===== config.mk =====
export PLATFORM = ihp-sg13g2
export DESIGN_NAME = dyn_text_line_s02_flat
export DESIGN_NICKNAME = d
export VERILOG_FILES = /design/src/rtl/dyn_text_line_s02_if.sv /design/src/rtl/dyn_text_line_s02.sv /design/src/flat_wrapper.sv
export SDC_FILE = /design/constraint.sdc
export NUM_CORES = 1
export LEC_CHECK = 0
export BUFFER_PORTS_ARGS = -buffer_cell sg13g2_buf_2
export CAP_MARGIN = 20
export CORE_ASPECT_RATIO = 0.6
export CORE_MARGIN = 24
export CORE_UTILIZATION = 35
export DETAILED_ROUTE_END_ITERATION = 7
export GPL_TIMING_DRIVEN = 1
export PLACE_DENSITY_LB_ADDON = 0.25
export SYNTH_ARGS = -nofsm -noshare
export SYNTH_HDL_FRONTEND = slang
export SYNTH_SLANG_ARGS = --single-unit

===== constraint.sdc =====
create_clock -name px_clk -period 2.06 [get_ports px_clk]
set_clock_uncertainty 0.15 [all_clocks]
set_input_delay 0.309 -clock px_clk [delete_from_list [all_inputs] [get_ports px_clk]]
set_output_delay 0.309 -clock px_clk [all_outputs]
set_load 0.1 [all_outputs]

===== src/rtl/dyn_text_line_s02_if.sv =====
`default_nettype none
// ============================================================================
//  Module   : dyn_text_line_s02_if
//  Brief    : Stream, character-buffer write and font-ROM signals of the
//             text-line overlay, grouped so the block drops into a chain.
//  Revision : 1.0  initial release
// ============================================================================
interface dyn_text_line_s02_if #(
    parameter int AW = 4
);
    logic [25:0]   RGBStr_i;
    logic [9:0]    posx_i;
    logic [9:0]    posy_i;
    logic          blink_en;
    logic          wr_en;
    logic [AW-1:0] wr_addr;
    logic [7:0]    wr_char;
    logic [7:0]    rom_data;
    logic [25:0]   RGBStr_o;
    logic [9:0]    posx_o;
    logic [9:0]    posy_o;
    logic [10:0]   addr_rom;

    // Upstream / host side: drives the stream, the buffer writes and the ROM data
    modport master (
        output RGBStr_i, posx_i, posy_i, blink_en, wr_en, wr_addr, wr_char, rom_data,
        input  RGBStr_o, posx_o, posy_o, addr_rom
    );

    // Overlay block side
    modport slave (
        input  RGBStr_i, posx_i, posy_i, blink_en, wr_en, wr_addr, wr_char, rom_data,
        output RGBStr_o, posx_o, posy_o, addr_rom
    );
endinterface
`default_nettype wire


===== src/rtl/dyn_text_line_s02.sv =====
`default_nettype none
// ============================================================================
//  Module   : dyn_text_line_s02
//  Brief    : Inline overlay drawing a line of NCHARS buffered characters,
//             magnified PSIZE times, from an external synchronous 8x8 font
//             ROM. Optional transparent background and VS-synced blink.
//             Four-stage pipeline, one pixel per clock, no stalls.
//  Revision : 1.0  initial release
// ============================================================================
module dyn_text_line_s02 #(
    parameter int         NCHARS      = 16,
    parameter int         PSIZE       = 2,
    parameter logic [2:0] COLOR_FG    = 3'b110,
    parameter logic [2:0] COLOR_BG    = 3'b001,
    parameter bit         ALPHA       = 1'b1,
    parameter int         BLINK_SHIFT = 4,
    parameter logic [7:0] SPACE_CHAR  = 8'h20
) (
    input logic               px_clk,
    input logic               reset,
    dyn_text_line_s02_if.slave bus
);

    // Geometry constants; NCHARS*8*PSIZE <= 1024 keeps every part-select
    // below inside the 10-bit offset.
    localparam int c_aw     = (NCHARS > 1) ? $clog2(NCHARS) : 1;
    localparam int c_psh    = $clog2(PSIZE);
    localparam int c_line_w = NCHARS * 8 * PSIZE;
    localparam int c_line_h = 8 * PSIZE;

    // Stream field positions
    localparam int c_act = 0;
    localparam int c_vs  = 1;

    // ------------------------------------------------------------------
    // Character buffer and frame counter state
    // ------------------------------------------------------------------
    logic [7:0]             r_buf [NCHARS];
    logic                   r_vs_prev;
    logic [BLINK_SHIFT:0]   r_cnt;

    // ------------------------------------------------------------------
    // Pipeline registers
    // ------------------------------------------------------------------
    logic [25:0] r_s1_rgb, r_s2_rgb, r_s3_rgb, r_out_rgb;
    logic [9:0]  r_s1_posx, r_s2_posx, r_s3_posx, r_out_posx;
    logic [9:0]  r_s1_posy, r_s2_posy, r_s3_posy, r_out_posy;
    logic        r_s1_inside, r_s2_inside, r_s3_inside;
    logic [2:0]  r_s1_col, r_s2_col, r_s3_col;
    logic [2:0]  r_s1_row;
    logic [7:0]  r_s1_char;
    logic        r_s1_blink, r_s2_blink, r_s3_blink;
    logic [10:0] r_addr_rom;

    // ------------------------------------------------------------------
    // Stage 1 combinational geometry
    // ------------------------------------------------------------------
    logic [9:0]      w_dx;
    logic [9:0]      w_dy;
    logic            w_inside;
    logic [c_aw-1:0] w_idx;
    logic [2:0]      w_col;
    logic [2:0]      w_row;
    logic [7:0]      w_char;
    logic            w_wr_ok;

    // Offsets wrap modulo 1024, so pixels left of / above the corner land
    // far beyond the box and fall outside naturally.
    assign w_dx     = bus.RGBStr_i[22:13] - bus.posx_i;
    assign w_dy     = bus.RGBStr_i[12:3]  - bus.posy_i;
    assign w_inside = ({1'b0, w_dx} < 11'(c_line_w)) && ({1'b0, w_dy} < 11'(c_line_h));
    assign w_idx    = w_dx[3 + c_psh +: c_aw];
    assign w_col    = w_dx[c_psh +: 3];
    assign w_row    = w_dy[c_psh +: 3];
    assign w_wr_ok  = bus.wr_en && (int'(bus.wr_addr) < NCHARS);

    // Buffer read; the index is only meaningful when the pixel is inside
    always_comb begin
        w_char = 8'h00;
        if (w_inside) begin
            w_char = r_buf[w_idx];
        end
    end

    // Character buffer: space-filled on reset, written by the host port
    always_ff @(posedge px_clk) begin
        if (reset) begin
            for (int i = 0; i < NCHARS; i++) begin
                r_buf[i] <= SPACE_CHAR;
            end
        end else if (w_wr_ok) begin
            r_buf[bus.wr_addr[c_aw-1:0]] <= bus.wr_char;
        end
    end

    // Frame counter advanced on each rising VS of the incoming stream
    always_ff @(posedge px_clk) begin
        if (reset) begin
            r_vs_prev <= 1'b0;
            r_cnt     <= '0;
        end else begin
            r_vs_prev <= bus.RGBStr_i[c_vs];
            if (bus.RGBStr_i[c_vs] && !r_vs_prev) begin
                r_cnt <= r_cnt + 1'b1;
            end
        end
    end

    // Stage 1: capture the pixel and its glyph coordinates
    always_ff @(posedge px_clk) begin
        if (reset) begin
            r_s1_rgb    <= '0;
            r_s1_posx   <= '0;
            r_s1_posy   <= '0;
            r_s1_inside <= 1'b0;
            r_s1_col    <= '0;
            r_s1_row    <= '0;
            r_s1_char   <= '0;
            r_s1_blink  <= 1'b0;
        end else begin
            r_s1_rgb    <= bus.RGBStr_i;
            r_s1_posx   <= bus.posx_i;
            r_s1_posy   <= bus.posy_i;
            r_s1_inside <= w_inside;
            r_s1_col    <= w_col;
            r_s1_row    <= w_row;
            r_s1_char   <= w_char;
            r_s1_blink  <= bus.blink_en;
        end
    end

    // Stage 2: issue the font-ROM address; hold it for pixels outside the box
    always_ff @(posedge px_clk) begin
        if (reset) begin
            r_s2_rgb    <= '0;
            r_s2_posx   <= '0;
            r_s2_posy   <= '0;
            r_s2_inside <= 1'b0;
            r_s2_col    <= '0;
            r_s2_blink  <= 1'b0;
            r_addr_rom  <= '0;
        end else begin
            r_s2_rgb    <= r_s1_rgb;
            r_s2_posx   <= r_s1_posx;
            r_s2_posy   <= r_s1_posy;
            r_s2_inside <= r_s1_inside;
            r_s2_col    <= r_s1_col;
            r_s2_blink  <= r_s1_blink;
            if (r_s1_inside) begin
                r_addr_rom <= {r_s1_char, r_s1_row};
            end
        end
    end

    // Stage 3: wait out the ROM's one-cycle read latency
    always_ff @(posedge px_clk) begin
        if (reset) begin
            r_s3_rgb    <= '0;
            r_s3_posx   <= '0;
            r_s3_posy   <= '0;
            r_s3_inside <= 1'b0;
            r_s3_col    <= '0;
            r_s3_blink  <= 1'b0;
        end else begin
            r_s3_rgb    <= r_s2_rgb;
            r_s3_posx   <= r_s2_posx;
            r_s3_posy   <= r_s2_posy;
            r_s3_inside <= r_s2_inside;
            r_s3_col    <= r_s2_col;
            r_s3_blink  <= r_s2_blink;
        end
    end

    // ------------------------------------------------------------------
    // Stage 4 colour selection
    // ------------------------------------------------------------------
    logic       w_pix;
    logic       w_blank;
    logic [2:0] w_rgb;

    assign w_pix   = bus.rom_data[3'd7 - r_s3_col];
    assign w_blank = r_s3_blink && r_cnt[BLINK_SHIFT];

    // Paint glyph pixels; everything off-glyph or inactive keeps its colour
    always_comb begin
        w_rgb = r_s3_rgb[25:23];
        if (r_s3_rgb[c_act] && r_s3_inside) begin
            if (w_pix && !w_blank) begin
                w_rgb = COLOR_FG;
            end else if (!ALPHA) begin
                w_rgb = COLOR_BG;
            end
        end
    end

    // Stage 4: output register; sync and coordinate fields pass untouched
    always_ff @(posedge px_clk) begin
        if (reset) begin
            r_out_rgb  <= '0;
            r_out_posx <= '0;
            r_out_posy <= '0;
        end else begin
            r_out_rgb  <= {w_rgb, r_s3_rgb[22:0]};
            r_out_posx <= r_s3_posx;
            r_out_posy <= r_s3_posy;
        end
    end

    assign bus.RGBStr_o = r_out_rgb;
    assign bus.posx_o   = r_out_posx;
    assign bus.posy_o   = r_out_posy;
    assign bus.addr_rom = r_addr_rom;

endmodule
`default_nettype wire


===== src/flat_wrapper.sv =====
// flat-port wrapper written by rule: the top's interface ports become plain ports
module dyn_text_line_s02_flat 
#(
    parameter int         NCHARS      = 16,
    parameter int         PSIZE       = 2,
    parameter logic [2:0] COLOR_FG    = 3'b110,
    parameter logic [2:0] COLOR_BG    = 3'b001,
    parameter bit         ALPHA       = 1'b1,
    parameter int         BLINK_SHIFT = 4,
    parameter logic [7:0] SPACE_CHAR  = 8'h20
)
  (px_clk, reset, bus_RGBStr_i, bus_posx_i, bus_posy_i, bus_blink_en, bus_wr_en, bus_wr_addr, bus_wr_char, bus_rom_data, bus_RGBStr_o, bus_posx_o, bus_posy_o, bus_addr_rom);
  dyn_text_line_s02_if #(.AW(4)) bus_i ();
  input logic px_clk;
  input logic reset;
  input wire logic [$bits(bus_i.RGBStr_i)-1:0] bus_RGBStr_i;
  input wire logic [$bits(bus_i.posx_i)-1:0] bus_posx_i;
  input wire logic [$bits(bus_i.posy_i)-1:0] bus_posy_i;
  input wire logic [$bits(bus_i.blink_en)-1:0] bus_blink_en;
  input wire logic [$bits(bus_i.wr_en)-1:0] bus_wr_en;
  input wire logic [$bits(bus_i.wr_addr)-1:0] bus_wr_addr;
  input wire logic [$bits(bus_i.wr_char)-1:0] bus_wr_char;
  input wire logic [$bits(bus_i.rom_data)-1:0] bus_rom_data;
  output wire logic [$bits(bus_i.RGBStr_o)-1:0] bus_RGBStr_o;
  output wire logic [$bits(bus_i.posx_o)-1:0] bus_posx_o;
  output wire logic [$bits(bus_i.posy_o)-1:0] bus_posy_o;
  output wire logic [$bits(bus_i.addr_rom)-1:0] bus_addr_rom;
  assign bus_i.RGBStr_i = bus_RGBStr_i;
  assign bus_i.posx_i = bus_posx_i;
  assign bus_i.posy_i = bus_posy_i;
  assign bus_i.blink_en = bus_blink_en;
  assign bus_i.wr_en = bus_wr_en;
  assign bus_i.wr_addr = bus_wr_addr;
  assign bus_i.wr_char = bus_wr_char;
  assign bus_i.rom_data = bus_rom_data;
  assign bus_RGBStr_o = bus_i.RGBStr_o;
  assign bus_posx_o = bus_i.posx_o;
  assign bus_posy_o = bus_i.posy_o;
  assign bus_addr_rom = bus_i.addr_rom;
  dyn_text_line_s02 #(.NCHARS(NCHARS), .PSIZE(PSIZE), .COLOR_FG(COLOR_FG), .COLOR_BG(COLOR_BG), .ALPHA(ALPHA), .BLINK_SHIFT(BLINK_SHIFT), .SPACE_CHAR(SPACE_CHAR)) u_core (.px_clk(px_clk), .reset(reset), .bus(bus_i));
endmodule

# Word level (Yosys, flattened, before mapping)
# Memories as Yosys holds them, arrays and structs flattened. A register that Yosys moved wholly into a read port is not among the register bits.
# Index checks and enable logic that the tools add are counted.
# word_totals
ff_bits	219
latch_bits	0
ram_bits	128
rom_bits	0
out_inout_bits	57
elab_cells	55
memories	1
# memory_table
name	depth	word_bits	rd	rd_ports_with_merged_regs	wr	line	rtl
u_core.r_buf	16	8	1	1	16	dyn_text_line_s02.sv:38	logic [7:0] r_buf [NCHARS];
# op_classes
addsub	4
mul	0
div_mod_pow	0
magnitude_cmp	3
n_eq_ne	0
n_shift	0
n_mux	12
bitwise	1
reduce_logical	9
# ops
op	count
subtractor 10 bit	2
< comparator 10 x 5 -> 1 bit (second input constant)	1
< comparator 10 x 9 -> 1 bit (second input constant)	1
2-to-1 mux 8 bit	1
OR reduction 8 bit	1
2-to-1 mux 1 bit	7
2-to-1 mux 3 bit	2
adder 5 x 1 -> 5 bit (second input constant)	1
logical AND 1 bit	5
< comparator 3 x 4 -> 1 bit (second input constant)	1
2-to-1 mux 4 bit	1
binary-select mux 1 bit (select 3 bit)	1
subtractor 3 bit (first input constant)	1
logical NOT 1 bit	2
OR reduction 2 bit	1
NOT 1 bit	1

# Logic depth before layout (Yosys ltp)
# Gate-level depths: netlist (run 1).
# logic_depth
depth_word	6
mapped_depth	14
mapped_depth_nobuf	9

# Worst setup path after synthesis (run 1)
# OpenSTA, ideal clock, no wires.
# synth_path
path_type	input to register
startpoint	in bus_posx_i[1]
endpoint	reg u_core.r_s1_char[2], read port of u_core.r_buf
arrival_ns	1.703
setup_slack_ns	0.087
path_stages	14
path_buffers	5
path_cell_list	buf_8 > nand3b_1 > and2_1 > a221oi_1 > a21o_1 > buf_2 > nand3_1 > buf_2 > buf_4 > buf_2 > nor2b_1 > o21ai_1 > nand4_1 > nand2_1
# synth_between
elab_chain_len	5
# synth_rtl
item	line	rtl
from (decl)	flat_wrapper.sv:17	input wire logic [$bits(bus_i.posx_i)-1:0] bus_posx_i;
subtractor 10 bit (*)	dyn_text_line_s02.sv:69	assign w_dx = bus.RGBStr_i[22:13] - bus.posx_i;
< comparator 10 x 9 -> 1 bit	dyn_text_line_s02.sv:71	assign w_inside = ({1'b0, w_dx} < 11'(c_line_w)) && ({1'b0, w_dy} < 11'(c_line_h));
logical AND 1 bit	dyn_text_line_s02.sv:71	
NOT 1 bit (no line)	--	
OR reduction 2 bit (no line)	--	
to (decl)	dyn_text_line_s02.sv:51	logic [7:0] r_s1_char;
# Every way passes the cells marked *; elsewhere a longest branch is shown, timed or not.
# A chain may end at the register's enable or synchronous reset.

# Worst setup path in the final report (run 1)
# layout_path
startpoint	in bus_posx_i[1]
endpoint	reg u_core.r_s1_char[6], read port of u_core.r_buf
# Same word-level chain as after synthesis.

==> impl_table.tex, run 1 <==
\begin{tabular}{lr}
\hline
Metric & Value \\
\hline
\multicolumn{2}{l}{\textbf{Clock network}} \\
Cell at the root of the clock tree & sg13g2\_buf\_16 \\
Buffer levels on the longest clock path & 3 \\
Total CTS buffers & 54 \\
TritonCTS clock tree & done \\
Clock-pin slew reported for the worst setup and hold paths after clock tree synthesis & 0.02 ns \\
H-tree level count & 3 \\
Number of clock sinks & 354 \\
Clock network latency to the later pin of the worst-skew pair & 0.28 ns \\
\multicolumn{2}{l}{\textbf{Worst setup path}} \\
Setup slack on the worst flop-to-flop path & 0.67 ns \\
Start-to-end type of the worst setup path & in2reg \\
Cell with the largest stage delay on the worst path & sg13g2\_nand4\_1 \\
Critical Path AT & 2.02 ns \\
Largest stage delay on the critical path & 0.24 ns \\
Type of origin of the critical path & input port \\
Series of cell instances along the critical path & buf\_2 -> nand3b\_1 -> and2\_1 -> a221oi\_1 -> buf\_8 -> a21o\_1 -> nand3\_1 -> buf\_8 -> buf\_8 -> buf\_4 -> nor2b\_1 -> o21ai\_1 -> nand4\_1 -> o21ai\_1 \\
Critical path peak fanout & 8 \\
Worst Path Required & 2.03 ns \\
Capturing element type of the critical path & flip-flop \\
Cell with the most instances on the worst path & sg13g2\_buf\_8 \\
\multicolumn{2}{l}{\textbf{Synthesis}} \\
Top\_reg\_cell synth & sg13g2\_dfrbpq\_1 \\
Top cells by area in the synthesized netlist & sg13g2\_dfrbpq\_1 (63\%), sg13g2\_nor2b\_1 (7.3\%), sg13g2\_o21ai\_1 (4.4\%), sg13g2\_nand2b\_1 (3.8\%), sg13g2\_nand2\_1 (3.0\%) \\
Share of synthesized area occupied by flip-flops and latches & 62.7\% \\
Number of instances in the synthesized netlist & 1477 \\
Count of unique library cells instantiated by Yosys & 33 \\
Fraction of post-synthesis cell area in the top cell type by area & 62.7\% \\
Top cells by instance count after synthesis & sg13g2\_dfrbpq\_1 (354), sg13g2\_nor2b\_1 (223), sg13g2\_o21ai\_1 (134), sg13g2\_nand2b\_1 (116), sg13g2\_nand2\_1 (115) \\
Mapped cell area & 27700 µm² \\
Total number of yosys warnings & 1 \\
Dominant cell by count in the synthesized netlist & sg13g2\_dfrbpq\_1 \\
Average size of a mapped cell & 18.7 µm² \\
Number of flip-flops and latches in the synthesized netlist & 354 \\
Leading area contributor after synthesis & sg13g2\_dfrbpq\_1 \\
\multicolumn{2}{l}{\textbf{Place}} \\
Hpwl dp & 42400 µm \\
Quantity of I/O buffers inserted on ports & 126 \\
Routability congestion estimate & 0.481 \\
\multicolumn{2}{l}{\textbf{STA}} \\
Worst slew margin relative to its limit & 81.7\% \\
Final Max Slew Viols & 0 \\
Tightest Pin Transition & 0.460 ns \\
Final setup viols & 0 \\
Final min period & 2.04 ns \\
RSZ-0062 raised after global routing & true \\
Highest clock rate & 490 MHz \\
Number of hold violations in the final report & 0 \\
Final worst hold slack & 0.0537 ns \\
Tcrit/Tclk final & 99.1\% \\
Max-fanout violation count & 0 \\
\multicolumn{2}{l}{\textbf{Floorplan}} \\
Width of the chip & 411 µm \\
Cell Rows & 56 \\
Tapcell count & 0 \\
Vertical die dimension & 266 µm \\
Floorplan die area & 109000 µm² \\
Count of pins on the block boundary & 127 \\
Initial cell density of the core & 36.0\% \\
Core Footprint & 76800 µm² \\
\multicolumn{2}{l}{\textbf{Routing}} \\
TritonRoute pass-1 iters & 5 \\
DRT iter0 DRCs & 446 \\
Post-Route WL & 53600 µm \\
Post-detailed-route count of antenna-violating nets & 0 \\
Vias after detailed routing & 11100 \\
Post-detailed-route wirelength per cell & 24.6 µm \\
Via density per instance & 5.09 \\
Remaining routing DRC violations & 0 \\
\multicolumn{2}{l}{\textbf{Run status}} \\
Outcome & finished clean \\
\multicolumn{2}{l}{\textbf{Final layout}} \\
Synthesis-to-finish area growth & 28.1\% \\
Share of post-route cells with drive strength above 1 & 10.5\% \\
Count of inserted antenna diode cells & 0 \\
Layout net count & 2244 \\
Core occupancy in the finished layout & 46.1\% \\
\multicolumn{2}{l}{\textbf{Power and ir drop}} \\
Leakage power & 2770 nW \\
Largest voltage drop on the vdd net & 8.58 mV \\
P per Cell Area & 473 nW/µm² \\
\multicolumn{2}{l}{\textbf{Global routing}} \\
Total global-route track usage & 6.37\% \\
Remaining global-route overflow & 0 \\
Pin count of the biggest net entering global routing & 9 \\
Number of global-route vias before repair & 11600 \\
First-pass GRT wire length & 81200 µm \\
Number of antenna violations at the first check in global routing & 0 \\
\multicolumn{2}{l}{\textbf{Run}} \\
Max cap viols & 0 \\
\multicolumn{2}{l}{\textbf{Min path}} \\
Hold WC Path Type & in2reg \\
\hline
\end{tabular}
-- layout by cell type (no fill, tap or decap), types with 2 or more instances in the layout --
master	Yosys	layout
sg13g2_dfrbpq_1	354	354
sg13g2_tiehi	1	354
sg13g2_buf_1	94	224
sg13g2_nor2b_1	223	222
sg13g2_buf_2	8	148
sg13g2_o21ai_1	134	134
sg13g2_nand2b_1	116	116
sg13g2_nand2_1	115	115
sg13g2_nor2_1	75	75
sg13g2_nor3_1	66	66
sg13g2_a21oi_1	63	63
sg13g2_buf_16	2	59
sg13g2_inv_1	52	52
sg13g2_a21o_1	32	32
sg13g2_and4_1	20	20
sg13g2_mux2_1	18	18
sg13g2_a22oi_1	17	17
sg13g2_xnor2_1	16	16
sg13g2_buf_8	1	16
sg13g2_nand4_1	15	15
sg13g2_nand3_1	12	12
sg13g2_xor2_1	8	8
sg13g2_and2_1	8	8
sg13g2_a221oi_1	8	8
sg13g2_nand3b_1	6	6
sg13g2_and3_1	4	4
sg13g2_dlygate4sd3_1	0	3
sg13g2_nor4_1	2	2
sg13g2_mux4_1	2	2
sg13g2_buf_4	1	2
-- path summary, 6_finish.rpt --
path / start / endpoint / cells after the start
min: bus_RGBStr_i[0] / u_core.r_s1_rgb[0]$_SDFF_PP0_ / 2
max reg2reg: u_core.r_s3_col[1]$_SDFF_PP0_ / u_core.bus.RGBStr_o[25]$_SDFF_PP0_ / 4
max: bus_posx_i[1] / u_core.r_s1_char[6]$_SDFF_PP0_ / 14
min reg2reg: u_core.r_s2_rgb[17]$_SDFF_PP0_ / u_core.r_s3_rgb[17]$_SDFF_PP0_ / 1
-- layout make-up --
cell class	count	area [µm²]
clock buffer	58	2630
sequential	354	17300
multi-input combinational	964	9150
inverter	52	283
timing repair buffer	394	3470
tie	354	2570
fill	4554	41400
-- per-stage QoR --
step	cells	cell area (µm²)	power [mW]	setup slack, ns	TNS (ns)
finish	2176	35400	16.8	0.0183	0
global route	2176	35400	17.3	-0.0179	-0.0344
CTS	2171	35400	16.9	0.00759	0
detailed placement	2110	32700	10.7	-0.309	-1.89
global placement	2110	32700	10.7	-0.273	-1.74
floorplan	1830	30200	10.3	0.0867	0
-- worst max-delay path, delay by kind of cell --
kind,cells,cell delay [ns]
buffers and inverters,5,0.52
AND/OR/NAND/NOR,5,0.63
AO/OA/AOI/OAI,4,0.56
-- repair_timing --
item / CTS / global route
setup buffers: 0 / 5
hold buffers: 3 / 0
setup endpoints to repair: 0 / 8
endpoints found under the hold margin: 3 / 0
gates resized for setup: 0 / 8
-- state kept, by name, indices dropped and copies added, names as in the netlist, 11 cells and up --
name and cells:
u_core.r_s1_rgb 26, u_core.r_s2_rgb 26, u_core.r_buf 128, u_core.bus.RGBStr_o 26
u_core.bus.addr_rom 11, u_core.r_s3_rgb 26
-- kinds of logic after synthesis --
group	share of synthesized area, %
compound gates	9.02
other cells	0.0262
flops	62.7
mux	1.46
simple gates	21.3
buf+inv	4.22
xor+xnor	1.26
-- routing by layer --
metal   wire (µm)  GRT usage (%)  vias to the layer above
Metal1          -              -                     6182
Metal2      27400           14.5                     4766
Metal3      25600           11.3                      118
Metal4        619         0.0196                        3
Metal5         33              0                        -
-- report_power, final --
| group | switching (mW) | internal (mW) | total (mW) |
|---|---|---|---|
| sequential | 0.0353 | 9.47 | 9.51 |
| clock | 2.02 | 4.09 | 6.11 |
| combinational | 0.660 | 0.488 | 1.15 |
No activity file was read; power rests on OpenSTA's default activity.
==> run 2: changes to the inputs <==
PLACE_DENSITY = 0.64   (was unset)
PLACE_DENSITY_LB_ADDON = unset   (was 0.25)
==> run 2 against run 1 <==
Effect of this change: non-clock buffer count is 25 lower; sequential power hardly changed; clock power hardly changed.
==> impl_table.tex, run 2 (synthesized netlist as in run 1, its figures left out) <==
\begin{tabular}{lr}
\hline
Metric & Value \\
\hline
\multicolumn{2}{l}{\textbf{Worst setup path}} \\
Cell with the most instances on the worst path & sg13g2\_buf\_8 (unchanged) \\
Largest stage delay on the critical path & 0.23 ns (was 0.24 ns) \\
Series of cell instances along the critical path & buf\_2 -> nor2b\_1 -> o21ai\_1 -> a221oi\_1 -> buf\_8 -> a21o\_1 -> nand3\_1 -> buf\_8 -> buf\_8 -> buf\_8 -> buf\_4 -> nor2b\_1 -> o21ai\_1 -> nand3\_1 -> o21ai\_1 (was buf\_2 -> nand3b\_1 -> and2\_1 -> a221oi\_1 -> buf\_8 -> a21o\_1 -> nand3\_1 -> buf\_8 -> buf\_8 -> buf\_4 -> nor2b\_1 -> o21ai\_1 -> nand4\_1 -> o21ai\_1) \\
Worst Path Required & 2.05 ns (was 2.03 ns) \\
Critical path peak fanout & 8 (unchanged) \\
Capturing element type of the critical path & flip-flop (unchanged) \\
Critical Path AT & 1.93 ns (was 2.02 ns) \\
Start-to-end type of the worst setup path & in2reg (unchanged) \\
Cell with the largest stage delay on the worst path & sg13g2\_a221oi\_1 (was sg13g2\_nand4\_1) \\
Worst R2R Path Depth & 4 (unchanged) \\
Capturing point of the worst reg2reg path & u\_core.bus.RGBStr\_o[25]\$\_SDFF\_PP0\_ (unchanged) \\
Setup slack on the worst flop-to-flop path & 0.80 ns (was 0.67 ns) \\
Worst R2R Start & u\_core.r\_s3\_col[1]\$\_SDFF\_PP0\_ (unchanged) \\
Type of origin of the critical path & input port (unchanged) \\
\multicolumn{2}{l}{\textbf{Global routing}} \\
Pin count of the biggest net entering global routing & 9 (unchanged) \\
Total global-route track usage & 6.50\% (was 6.37\%) \\
Remaining global-route overflow & 0 (unchanged) \\
Number of antenna violations at the first check in global routing & 0 (unchanged) \\
Number of global-route vias before repair & 11800 (was 11600) \\
First-pass GRT wire length & 83000 µm (was 81200 µm) \\
\multicolumn{2}{l}{\textbf{Clock network}} \\
Total CTS buffers & 54 (unchanged) \\
Clock-pin slew reported for the worst setup and hold paths after clock tree synthesis & 0.02 ns (about the same) \\
Number of clock sinks & 354 (unchanged) \\
Cell at the root of the clock tree & sg13g2\_buf\_16 (unchanged) \\
TritonCTS clock tree & done (unchanged) \\
Buffer levels on the longest clock path & 3 (unchanged) \\
Clock network latency to the later pin of the worst-skew pair & 0.28 ns (about the same) \\
H-tree level count & 3 (unchanged) \\
\multicolumn{2}{l}{\textbf{Power and ir drop}} \\
Combinational share of power & 6.8\% (about the same) \\
Sequential power share & 56.6\% (was 56.7\%) \\
Largest voltage drop on the vdd net & 10.1 mV (was 8.58 mV) \\
Pint & 14.1 mW (was 14.0 mW) \\
Relative contribution of the clock network to total power & 36.5\% (about the same) \\
P per Cell Area & 475 nW/µm² (was 473 nW/µm²) \\
Leakage power & 2790 nW (was 2770 nW) \\
Switching share of power & 16.2\% (about the same) \\
P\_sw & 2.71 mW (was 2.72 mW) \\
\multicolumn{2}{l}{\textbf{Routing}} \\
Via density per instance & 5.11 (was 5.09) \\
Metal4 routed wirelength & 718 µm (was 619 µm) \\
Vias after detailed routing & 11000 (was 11100) \\
DRT iter0 DRCs & 478 (was 446) \\
TritonRoute pass-1 iters & 4 (was 5) \\
Post-detailed-route count of antenna-violating nets & 0 (unchanged) \\
Remaining routing DRC violations & 0 (unchanged) \\
Metal3 WL & 26000 µm (was 25600 µm) \\
Routed length on Metal2 & 27700 µm (was 27400 µm) \\
Post-detailed-route wirelength per cell & 25.3 µm (was 24.6 µm) \\
Post-Route WL & 54400 µm (was 53600 µm) \\
\multicolumn{2}{l}{\textbf{Place}} \\
Routability congestion estimate & 0.507 (was 0.481) \\
Hpwl dp & 43300 µm (was 42400 µm) \\
Area of placed instances & 32600 µm² (was 32700 µm²) \\
Quantity of I/O buffers inserted on ports & 126 (unchanged) \\
\multicolumn{2}{l}{\textbf{Final layout}} \\
Layout net count & 2219 (was 2244) \\
Number of flip-flops in the largest register & 128 (unchanged) \\
Most flop-heavy register & u\_core.r\_buf (unchanged) \\
Share of post-route cells with drive strength above 1 & 11.0\% (was 10.5\%) \\
Leading cell types in the layout, fill and taps excluded & sg13g2\_dfrbpq\_1 (354), sg13g2\_tiehi (354), sg13g2\_nor2b\_1 (222), sg13g2\_buf\_1 (192), sg13g2\_buf\_2 (151) (was sg13g2\_dfrbpq\_1 (354), sg13g2\_tiehi (354), sg13g2\_buf\_1 (224), sg13g2\_nor2b\_1 (222), sg13g2\_buf\_2 (148)) \\
Count of inserted antenna diode cells & 0 (unchanged) \\
Final non-filler cell area & 35300 µm² (was 35400 µm²) \\
Synthesis-to-finish area growth & 27.6\% (was 28.1\%) \\
\multicolumn{2}{l}{\textbf{STA}} \\
RSZ-0062 raised after global routing & false (was true) \\
Final Max Slew Viols & 0 (unchanged) \\
Aggregate negative setup slack & 0 ns (unchanged) \\
Final setup viols & 0 (unchanged) \\
Tcrit/Tclk final & 94.2\% (was 99.1\%) \\
Number of hold violations in the final report & 0 (unchanged) \\
Tightest Pin Transition & 0.570 ns (was 0.460 ns) \\
Final min period & 1.94 ns (was 2.04 ns) \\
Worst slew margin relative to its limit & 77.3\% (was 81.7\%) \\
Highest clock rate & 515 MHz (was 490 MHz) \\
Max-fanout violation count & 0 (unchanged) \\
\multicolumn{2}{l}{\textbf{Floorplan}} \\
Vertical die dimension & 266 µm (unchanged) \\
Floorplan die area & 109000 µm² (unchanged) \\
Core Footprint & 76800 µm² (unchanged) \\
Initial cell density of the core & 36.0\% (unchanged) \\
Width of the chip & 411 µm (unchanged) \\
Count of pins on the block boundary & 127 (unchanged) \\
Tapcell count & 0 (unchanged) \\
Cell Rows & 56 (unchanged) \\
\multicolumn{2}{l}{\textbf{Min path}} \\
Hold EP & u\_core.r\_s1\_rgb[23]\$\_SDFF\_PP0\_ (was u\_core.r\_s1\_rgb[0]\$\_SDFF\_PP0\_) \\
Number of instances on the worst hold path & 2 (unchanged) \\
Min-Delay Startpoint & bus\_RGBStr\_i[23] (was bus\_RGBStr\_i[0]) \\
Hold WC Path Type & in2reg (unchanged) \\
\multicolumn{2}{l}{\textbf{Run}} \\
Max cap viols & 0 (unchanged) \\
\multicolumn{2}{l}{\textbf{Run status}} \\
Outcome & finished clean (unchanged) \\
\hline
\end{tabular}
## run 2: changes by cell type in the layout (fill, tap and decap cells not counted)
cell          previous run  this run
sg13g2_buf_4             2         6
sg13g2_buf_2           148       151
sg13g2_buf_1           224       192
## run 2: cell type report
class / count / area, µm²
flip-flops and latches: 354 / 17300
multi-input cells: 964 / 9150
repair buffers: 369 / 3320
fillers: 4494 / 41500
tie cells: 354 / 2570
inverters: 52 / 283
clock buffers: 58 / 2630
## run 2: per-layer routing
metal | part of all wire, % | GRT usage [%] | vias to the layer above
Metal5 | 0 | 0 | -
Metal4 | 1.3 | 0 | 0
Metal3 | 48 | 11.5 | 148
Metal2 | 51 | 14.8 | 4709
Metal1 | - | - | 6143
## run 2: repair_timing
action,4_1_cts,5_1_grt
setup buffers,0,1
setup endpoints to repair,0,7
gates resized for setup,0,9
hold buffers,3,0
hold endpoints to repair,3,0
## run 2: how the worst max path moves through the flow
stage | startpoint | endpoint | slack (ns) | cells past startpoint
3_5_place_dp | bus_posx_i[1] | u_core.r_s1_char[6]$_SDFF_PP0_ | -0.24 | 14
2_1_floorplan | bus_posx_i[1] | u_core.r_s1_char[2]$_SDFF_PP0_ | 0.09 | 14
3_3_place_gp | bus_RGBStr_i[15] | u_core.r_s1_char[6]$_SDFF_PP0_ | -0.17 | 15
6_report | bus_RGBStr_i[15] | u_core.r_s1_char[5]$_SDFF_PP0_ | 0.12 | 15
5_1_grt | bus_RGBStr_i[13] | u_core.r_s1_char[2]$_SDFF_PP0_ | 0.02 | 14
4_1_cts | bus_posx_i[1] | u_core.r_s1_char[6]$_SDFF_PP0_ | 0.08 | 14
## run 2: power groups by stage
stage / sequential [mW] / clock (mW) / combinational, mW
after detailed placement: 9.58 / 0 / 1.13
after global placement: 9.57 / 0 / 1.10
after floorplan: 9.61 / 0 / 0.644
after global routing: 9.51 / 6.47 / 1.27
after CTS: 9.50 / 6.22 / 1.14
final: 9.50 / 6.13 / 1.15
## run 2: worst max-delay path, delay by kind of cell
| kind | cells | cell delay, ns |
|---|---|---|
| buf+inv | 6 | 0.59 |
| simple gates | 4 | 0.39 |
| compound gates | 5 | 0.62 |
## run 2: per-stage QoR
stage          setup slack (ns)  std cells  total power [mW]  utilization, %  hold WS [ns]
4_1_cts                  0.0765       2150              16.9            45.9       0.00394
3_3_place_gp             -0.166       2089              10.7            42.4        0.0979
6_report                  0.120       2151              16.8            45.9        0.0429
2_1_floorplan            0.0867       1830              10.3               -        0.0964
3_5_place_dp             -0.242       2089              10.7            42.4        0.0978
5_1_grt                  0.0156       2151              17.2            45.9       0.00376
==> run 3: changes to the inputs <==
ABC_AREA = 1   (was unset)
==> run 3 against run 2 <==
Effect of this change: final cell count decreased by 0.51%; combinational power decreased by 7%; setup slack got worse by 0.085 ns; design area decreased by 2.7%; register-to-register slack improved by 0.03 ns; via count decreased by 4.2%; largest cell class unchanged; highest routed layer unchanged.
==> impl_table.tex, run 3 <==
\begin{tabular}{lr}
\hline
Metric & Value \\
\hline
\multicolumn{2}{l}{\textbf{Run status}} \\
Outcome & finished clean (unchanged) \\
\multicolumn{2}{l}{\textbf{Worst setup path}} \\
Capturing element type of the critical path & flip-flop (unchanged) \\
Cell with the most instances on the worst path & sg13g2\_nand2\_2 (was sg13g2\_buf\_8) \\
Worst Path Required & 2.06 ns (was 2.05 ns) \\
Number of buffers and inverters on the critical path & 5 (was 6) \\
Critical path peak fanout & 8 (unchanged) \\
Setup slack on the worst flop-to-flop path & 0.83 ns (was 0.80 ns) \\
Capturing point of the worst reg2reg path & u\_core.r\_s1\_char[7]\$\_SDFF\_PP0\_ (was u\_core.bus.RGBStr\_o[25]\$\_SDFF\_PP0\_) \\
Start-to-end type of the worst setup path & in2reg (unchanged) \\
Cell with the largest stage delay on the worst path & sg13g2\_o21ai\_1 (was sg13g2\_a221oi\_1) \\
Critical Path AT & 2.03 ns (was 1.93 ns) \\
Kind of cell with the highest combined delay on the critical path & simple AND/OR/NAND/NOR gates (was compound AO/OA/AOI/OAI gates) \\
Worst R2R Start & u\_core.r\_buf[1][7]\$\_SDFFCE\_PN0P\_ (was u\_core.r\_s3\_col[1]\$\_SDFF\_PP0\_) \\
Termination of the worst setup path & u\_core.r\_s1\_char[6]\$\_SDFF\_PP0\_ (was u\_core.r\_s1\_char[5]\$\_SDFF\_PP0\_) \\
Worst R2R Path Depth & 9 (was 4) \\
Largest stage delay on the critical path & 0.26 ns (was 0.23 ns) \\
Series of cell instances along the critical path & buf\_2 -> inv\_4 -> nor2\_2 -> o21ai\_1 -> nand2\_2 -> nand2\_2 -> nand2\_2 -> nand3\_1 -> nand2\_2 -> buf\_8 -> buf\_8 -> buf\_2 -> o21ai\_1 -> nand2\_2 -> nand2\_1 -> nand2\_1 -> nand2\_2 -> nand2\_2 -> nand2\_2 -> nor2b\_2 (was buf\_2 -> nor2b\_1 -> o21ai\_1 -> a221oi\_1 -> buf\_8 -> a21o\_1 -> nand3\_1 -> buf\_8 -> buf\_8 -> buf\_8 -> buf\_4 -> nor2b\_1 -> o21ai\_1 -> nand3\_1 -> o21ai\_1) \\
Levels on crit path & 20 (was 15) \\
Setup crit start & bus\_posx\_i[1] (was bus\_RGBStr\_i[15]) \\
Type of origin of the critical path & input port (unchanged) \\
\multicolumn{2}{l}{\textbf{Global routing}} \\
Total global-route track usage & 6.50\% (about the same) \\
Pin count of the biggest net entering global routing & 9 (unchanged) \\
First-pass GRT wire length & 80600 µm (was 83000 µm) \\
Number of antenna violations at the first check in global routing & 0 (unchanged) \\
Remaining global-route overflow & 0 (unchanged) \\
Number of global-route vias before repair & 11500 (was 11800) \\
\multicolumn{2}{l}{\textbf{Synthesis}} \\
Number of flip-flops and latches in the synthesized netlist & 354 (unchanged) \\
Top cells by instance count after synthesis & sg13g2\_dfrbpq\_1 (354), sg13g2\_nand2\_1 (269), sg13g2\_o21ai\_1 (197), sg13g2\_nor2b\_1 (175), sg13g2\_inv\_1 (158) (was sg13g2\_dfrbpq\_1 (354), sg13g2\_nor2b\_1 (223), sg13g2\_o21ai\_1 (134), sg13g2\_nand2b\_1 (116), sg13g2\_nand2\_1 (115)) \\
Total number of yosys warnings & 1 (unchanged) \\
Mapped cell area & 27500 µm² (was 27700 µm²) \\
Leading area contributor after synthesis & sg13g2\_dfrbpq\_1 (unchanged) \\
Dominant cell by count in the synthesized netlist & sg13g2\_dfrbpq\_1 (unchanged) \\
Top cells by area in the synthesized netlist & sg13g2\_dfrbpq\_1 (63\%), sg13g2\_nand2\_1 (7.1\%), sg13g2\_o21ai\_1 (6.5\%), sg13g2\_nor2b\_1 (5.8\%), sg13g2\_nand2\_2 (4.6\%) (was sg13g2\_dfrbpq\_1 (63\%), sg13g2\_nor2b\_1 (7.3\%), sg13g2\_o21ai\_1 (4.4\%), sg13g2\_nand2b\_1 (3.8\%), sg13g2\_nand2\_1 (3.0\%)) \\
Average size of a mapped cell & 18.1 µm² (was 18.7 µm²) \\
Fraction of post-synthesis cell area in the top cell type by area & 63.1\% (was 62.7\%) \\
Top\_reg\_cell synth & sg13g2\_dfrbpq\_1 (unchanged) \\
Number of instances in the synthesized netlist & 1517 (was 1477) \\
Count of unique library cells instantiated by Yosys & 31 (was 33) \\
Share of synthesized area occupied by flip-flops and latches & 63.1\% (was 62.7\%) \\
\multicolumn{2}{l}{\textbf{Min path}} \\
Hold WC Path Type & in2reg (unchanged) \\
\multicolumn{2}{l}{\textbf{STA}} \\
Final min period & 2.03 ns (was 1.94 ns) \\
Minimum setup slack in the final design & 0.0347 ns (was 0.120 ns) \\
Highest clock rate & 494 MHz (was 515 MHz) \\
Aggregate negative setup slack & 0 ns (unchanged) \\
Tightest Pin Transition & 0.512 ns (was 0.570 ns) \\
Final worst hold slack & 0.0529 ns (was 0.0429 ns) \\
RSZ-0062 raised after global routing & false (unchanged) \\
Final Max Slew Viols & 0 (unchanged) \\
Final setup viols & 0 (unchanged) \\
Number of hold violations in the final report & 0 (unchanged) \\
Tcrit/Tclk final & 98.3\% (was 94.2\%) \\
Max-fanout violation count & 0 (unchanged) \\
Worst slew margin relative to its limit & 79.6\% (was 77.3\%) \\
\multicolumn{2}{l}{\textbf{Floorplan}} \\
Width of the chip & 410 µm (was 411 µm) \\
Vertical die dimension & 265 µm (was 266 µm) \\
Initial cell density of the core & 35.9\% (was 36.0\%) \\
Tapcell count & 0 (unchanged) \\
Core Footprint & 76500 µm² (was 76800 µm²) \\
Count of pins on the block boundary & 127 (unchanged) \\
Cell Rows & 56 (unchanged) \\
Floorplan die area & 109000 µm² (about the same) \\
\multicolumn{2}{l}{\textbf{Run}} \\
Max cap viols & 0 (unchanged) \\
\multicolumn{2}{l}{\textbf{Final layout}} \\
Share of post-route cells with drive strength above 1 & 16.5\% (was 11.0\%) \\
Number of fillers in the final layout & 4539 (was 4494) \\
Footprint of the multi-input gates & 8240 µm² (was 9150 µm²) \\
Core occupancy in the finished layout & 44.9\% (was 45.9\%) \\
Layout net count & 2208 (was 2219) \\
Synthesis-to-finish area growth & 24.9\% (was 27.6\%) \\
FF/Latch Area & 17300 µm² (unchanged) \\
Number of flip-flops in the largest register & 128 (unchanged) \\
Most flop-heavy register & u\_core.r\_buf (unchanged) \\
Final cell count without fillers & 2140 (was 2151) \\
Leading cell types in the layout, fill and taps excluded & sg13g2\_dfrbpq\_1 (354), sg13g2\_tiehi (354), sg13g2\_nand2\_1 (269), sg13g2\_o21ai\_1 (197), sg13g2\_nor2b\_1 (175) (was sg13g2\_dfrbpq\_1 (354), sg13g2\_tiehi (354), sg13g2\_nor2b\_1 (222), sg13g2\_buf\_1 (192), sg13g2\_buf\_2 (151)) \\
Count of inserted antenna diode cells & 0 (unchanged) \\
\multicolumn{2}{l}{\textbf{Routing}} \\
Post-detailed-route wirelength per cell & 25.4 µm (was 25.3 µm) \\
TritonRoute pass-1 iters & 4 (unchanged) \\
Remaining routing DRC violations & 0 (unchanged) \\
Via density per instance & 4.93 (was 5.11) \\
DRT iter0 DRCs & 404 (was 478) \\
Vias after detailed routing & 10500 (was 11000) \\
Post-Route WL & 54300 µm (was 54400 µm) \\
Post-detailed-route count of antenna-violating nets & 0 (unchanged) \\
\multicolumn{2}{l}{\textbf{Clock network}} \\
Clock network latency to the later pin of the worst-skew pair & 0.28 ns (about the same) \\
Cell at the root of the clock tree & sg13g2\_buf\_16 (unchanged) \\
Total CTS buffers & 54 (unchanged) \\
Clock-pin slew reported for the worst setup and hold paths after clock tree synthesis & 0.02 ns (about the same) \\
Buffer levels on the longest clock path & 3 (unchanged) \\
H-tree level count & 3 (unchanged) \\
Number of clock sinks & 354 (unchanged) \\
TritonCTS clock tree & done (unchanged) \\
\multicolumn{2}{l}{\textbf{Place}} \\
Post-Place Worst Slack & -0.190 ns (was -0.242 ns) \\
Cell total after placement & 2074 (was 2089) \\
Hpwl dp & 43000 µm (was 43300 µm) \\
Routability congestion estimate & 0.474 (was 0.507) \\
Quantity of I/O buffers inserted on ports & 126 (unchanged) \\
\multicolumn{2}{l}{\textbf{Power and ir drop}} \\
P per Cell Area & 486 nW/µm² (was 475 nW/µm²) \\
Leakage power & 2820 nW (was 2790 nW) \\
Largest voltage drop on the vdd net & 30.8 mV (was 10.1 mV) \\
\hline
\end{tabular}
[run 3: cell count changes after synthesis, sizes merged, moves of 18 or more]
cell	previous run	this run
buf	106	64
nor3	66	9
nand2	116	385
mux2	18	0
a21oi	63	34
and4	20	0
nand2b	117	4
nor2b	223	185
o21ai	134	197
inv	52	165
a21o	32	1
[run 3: how the worst min path moves through the flow]
stage	start	to	slack [ns]	cells after the start
3_5_place_dp	u_core.r_s1_rgb[3]$_SDFF_PP0_	u_core.r_s2_rgb[3]$_SDFF_PP0_	0.1	1
4_1_cts	bus_RGBStr_i[23]	u_core.r_s1_rgb[23]$_SDFF_PP0_	0.002	2
3_3_place_gp	u_core.r_s1_rgb[7]$_SDFF_PP0_	u_core.r_s2_rgb[7]$_SDFF_PP0_	0.1	1
5_1_grt	bus_RGBStr_i[23]	u_core.r_s1_rgb[23]$_SDFF_PP0_	0.004	2
6_report	bus_RGBStr_i[23]	u_core.r_s1_rgb[23]$_SDFF_PP0_	0.05	2
2_1_floorplan	u_core.r_s3_rgb[10]$_SDFF_PP0_	u_core.bus.RGBStr_o[10]$_SDFF_PP0_	0.1	1
[run 3: cells by family after synthesis]
logic type / Yosys count / synth area share (%)
xor+xnor: 12 / 0.634
compound gates: 249 / 8.37
buf+inv: 229 / 6.90
other cells: 1 / 0.0264
simple gates: 672 / 21.0
flops: 354 / 63.1
[run 3: layout make-up]
cell class,count,share of cell area [%]
sequential,354,50.5
clock buffer,58,7.66
timing repair buffer,276,7.56
tie,354,7.48
inverter,165,2.77
multi-input combinational,933,24.0
[run 3: what timing repair did]
item                                    in CTS  in global routing
hold buffers                                 6                  0
setup buffers                                0                  2
endpoints found under the hold margin        6                  0
gates resized for setup                      0                  0
endpoints found under the setup margin       0                  3
[run 3: routing by layer]
| metal | track usage [%] | routed length (µm) | vias up | part of all wire [%] |
|---|---|---|---|---|
| Metal5 | 0 | 0 | - | 0 |
| Metal4 | 0.0313 | 764 | 0 | 1.4 |
| Metal3 | 12.2 | 27200 | 119 | 50 |
| Metal2 | 13.9 | 26300 | 4538 | 48 |
| Metal1 | - | - | 5886 | - |
[run 3: power by group]
group	switching, mW	internal (mW)
Sequential	0.0350	9.47
Combinational	0.673	0.392
Clock	2.03	4.09
Total	2.74	14.0
[run 3: through the flow]
stage	instance area, µm²	power [mW]
floorplan	30100	10.4
detailed placement	31600	10.6
CTS	34300	16.8
global route	34300	17.2
finish	34300	16.7
global placement	31600	10.6
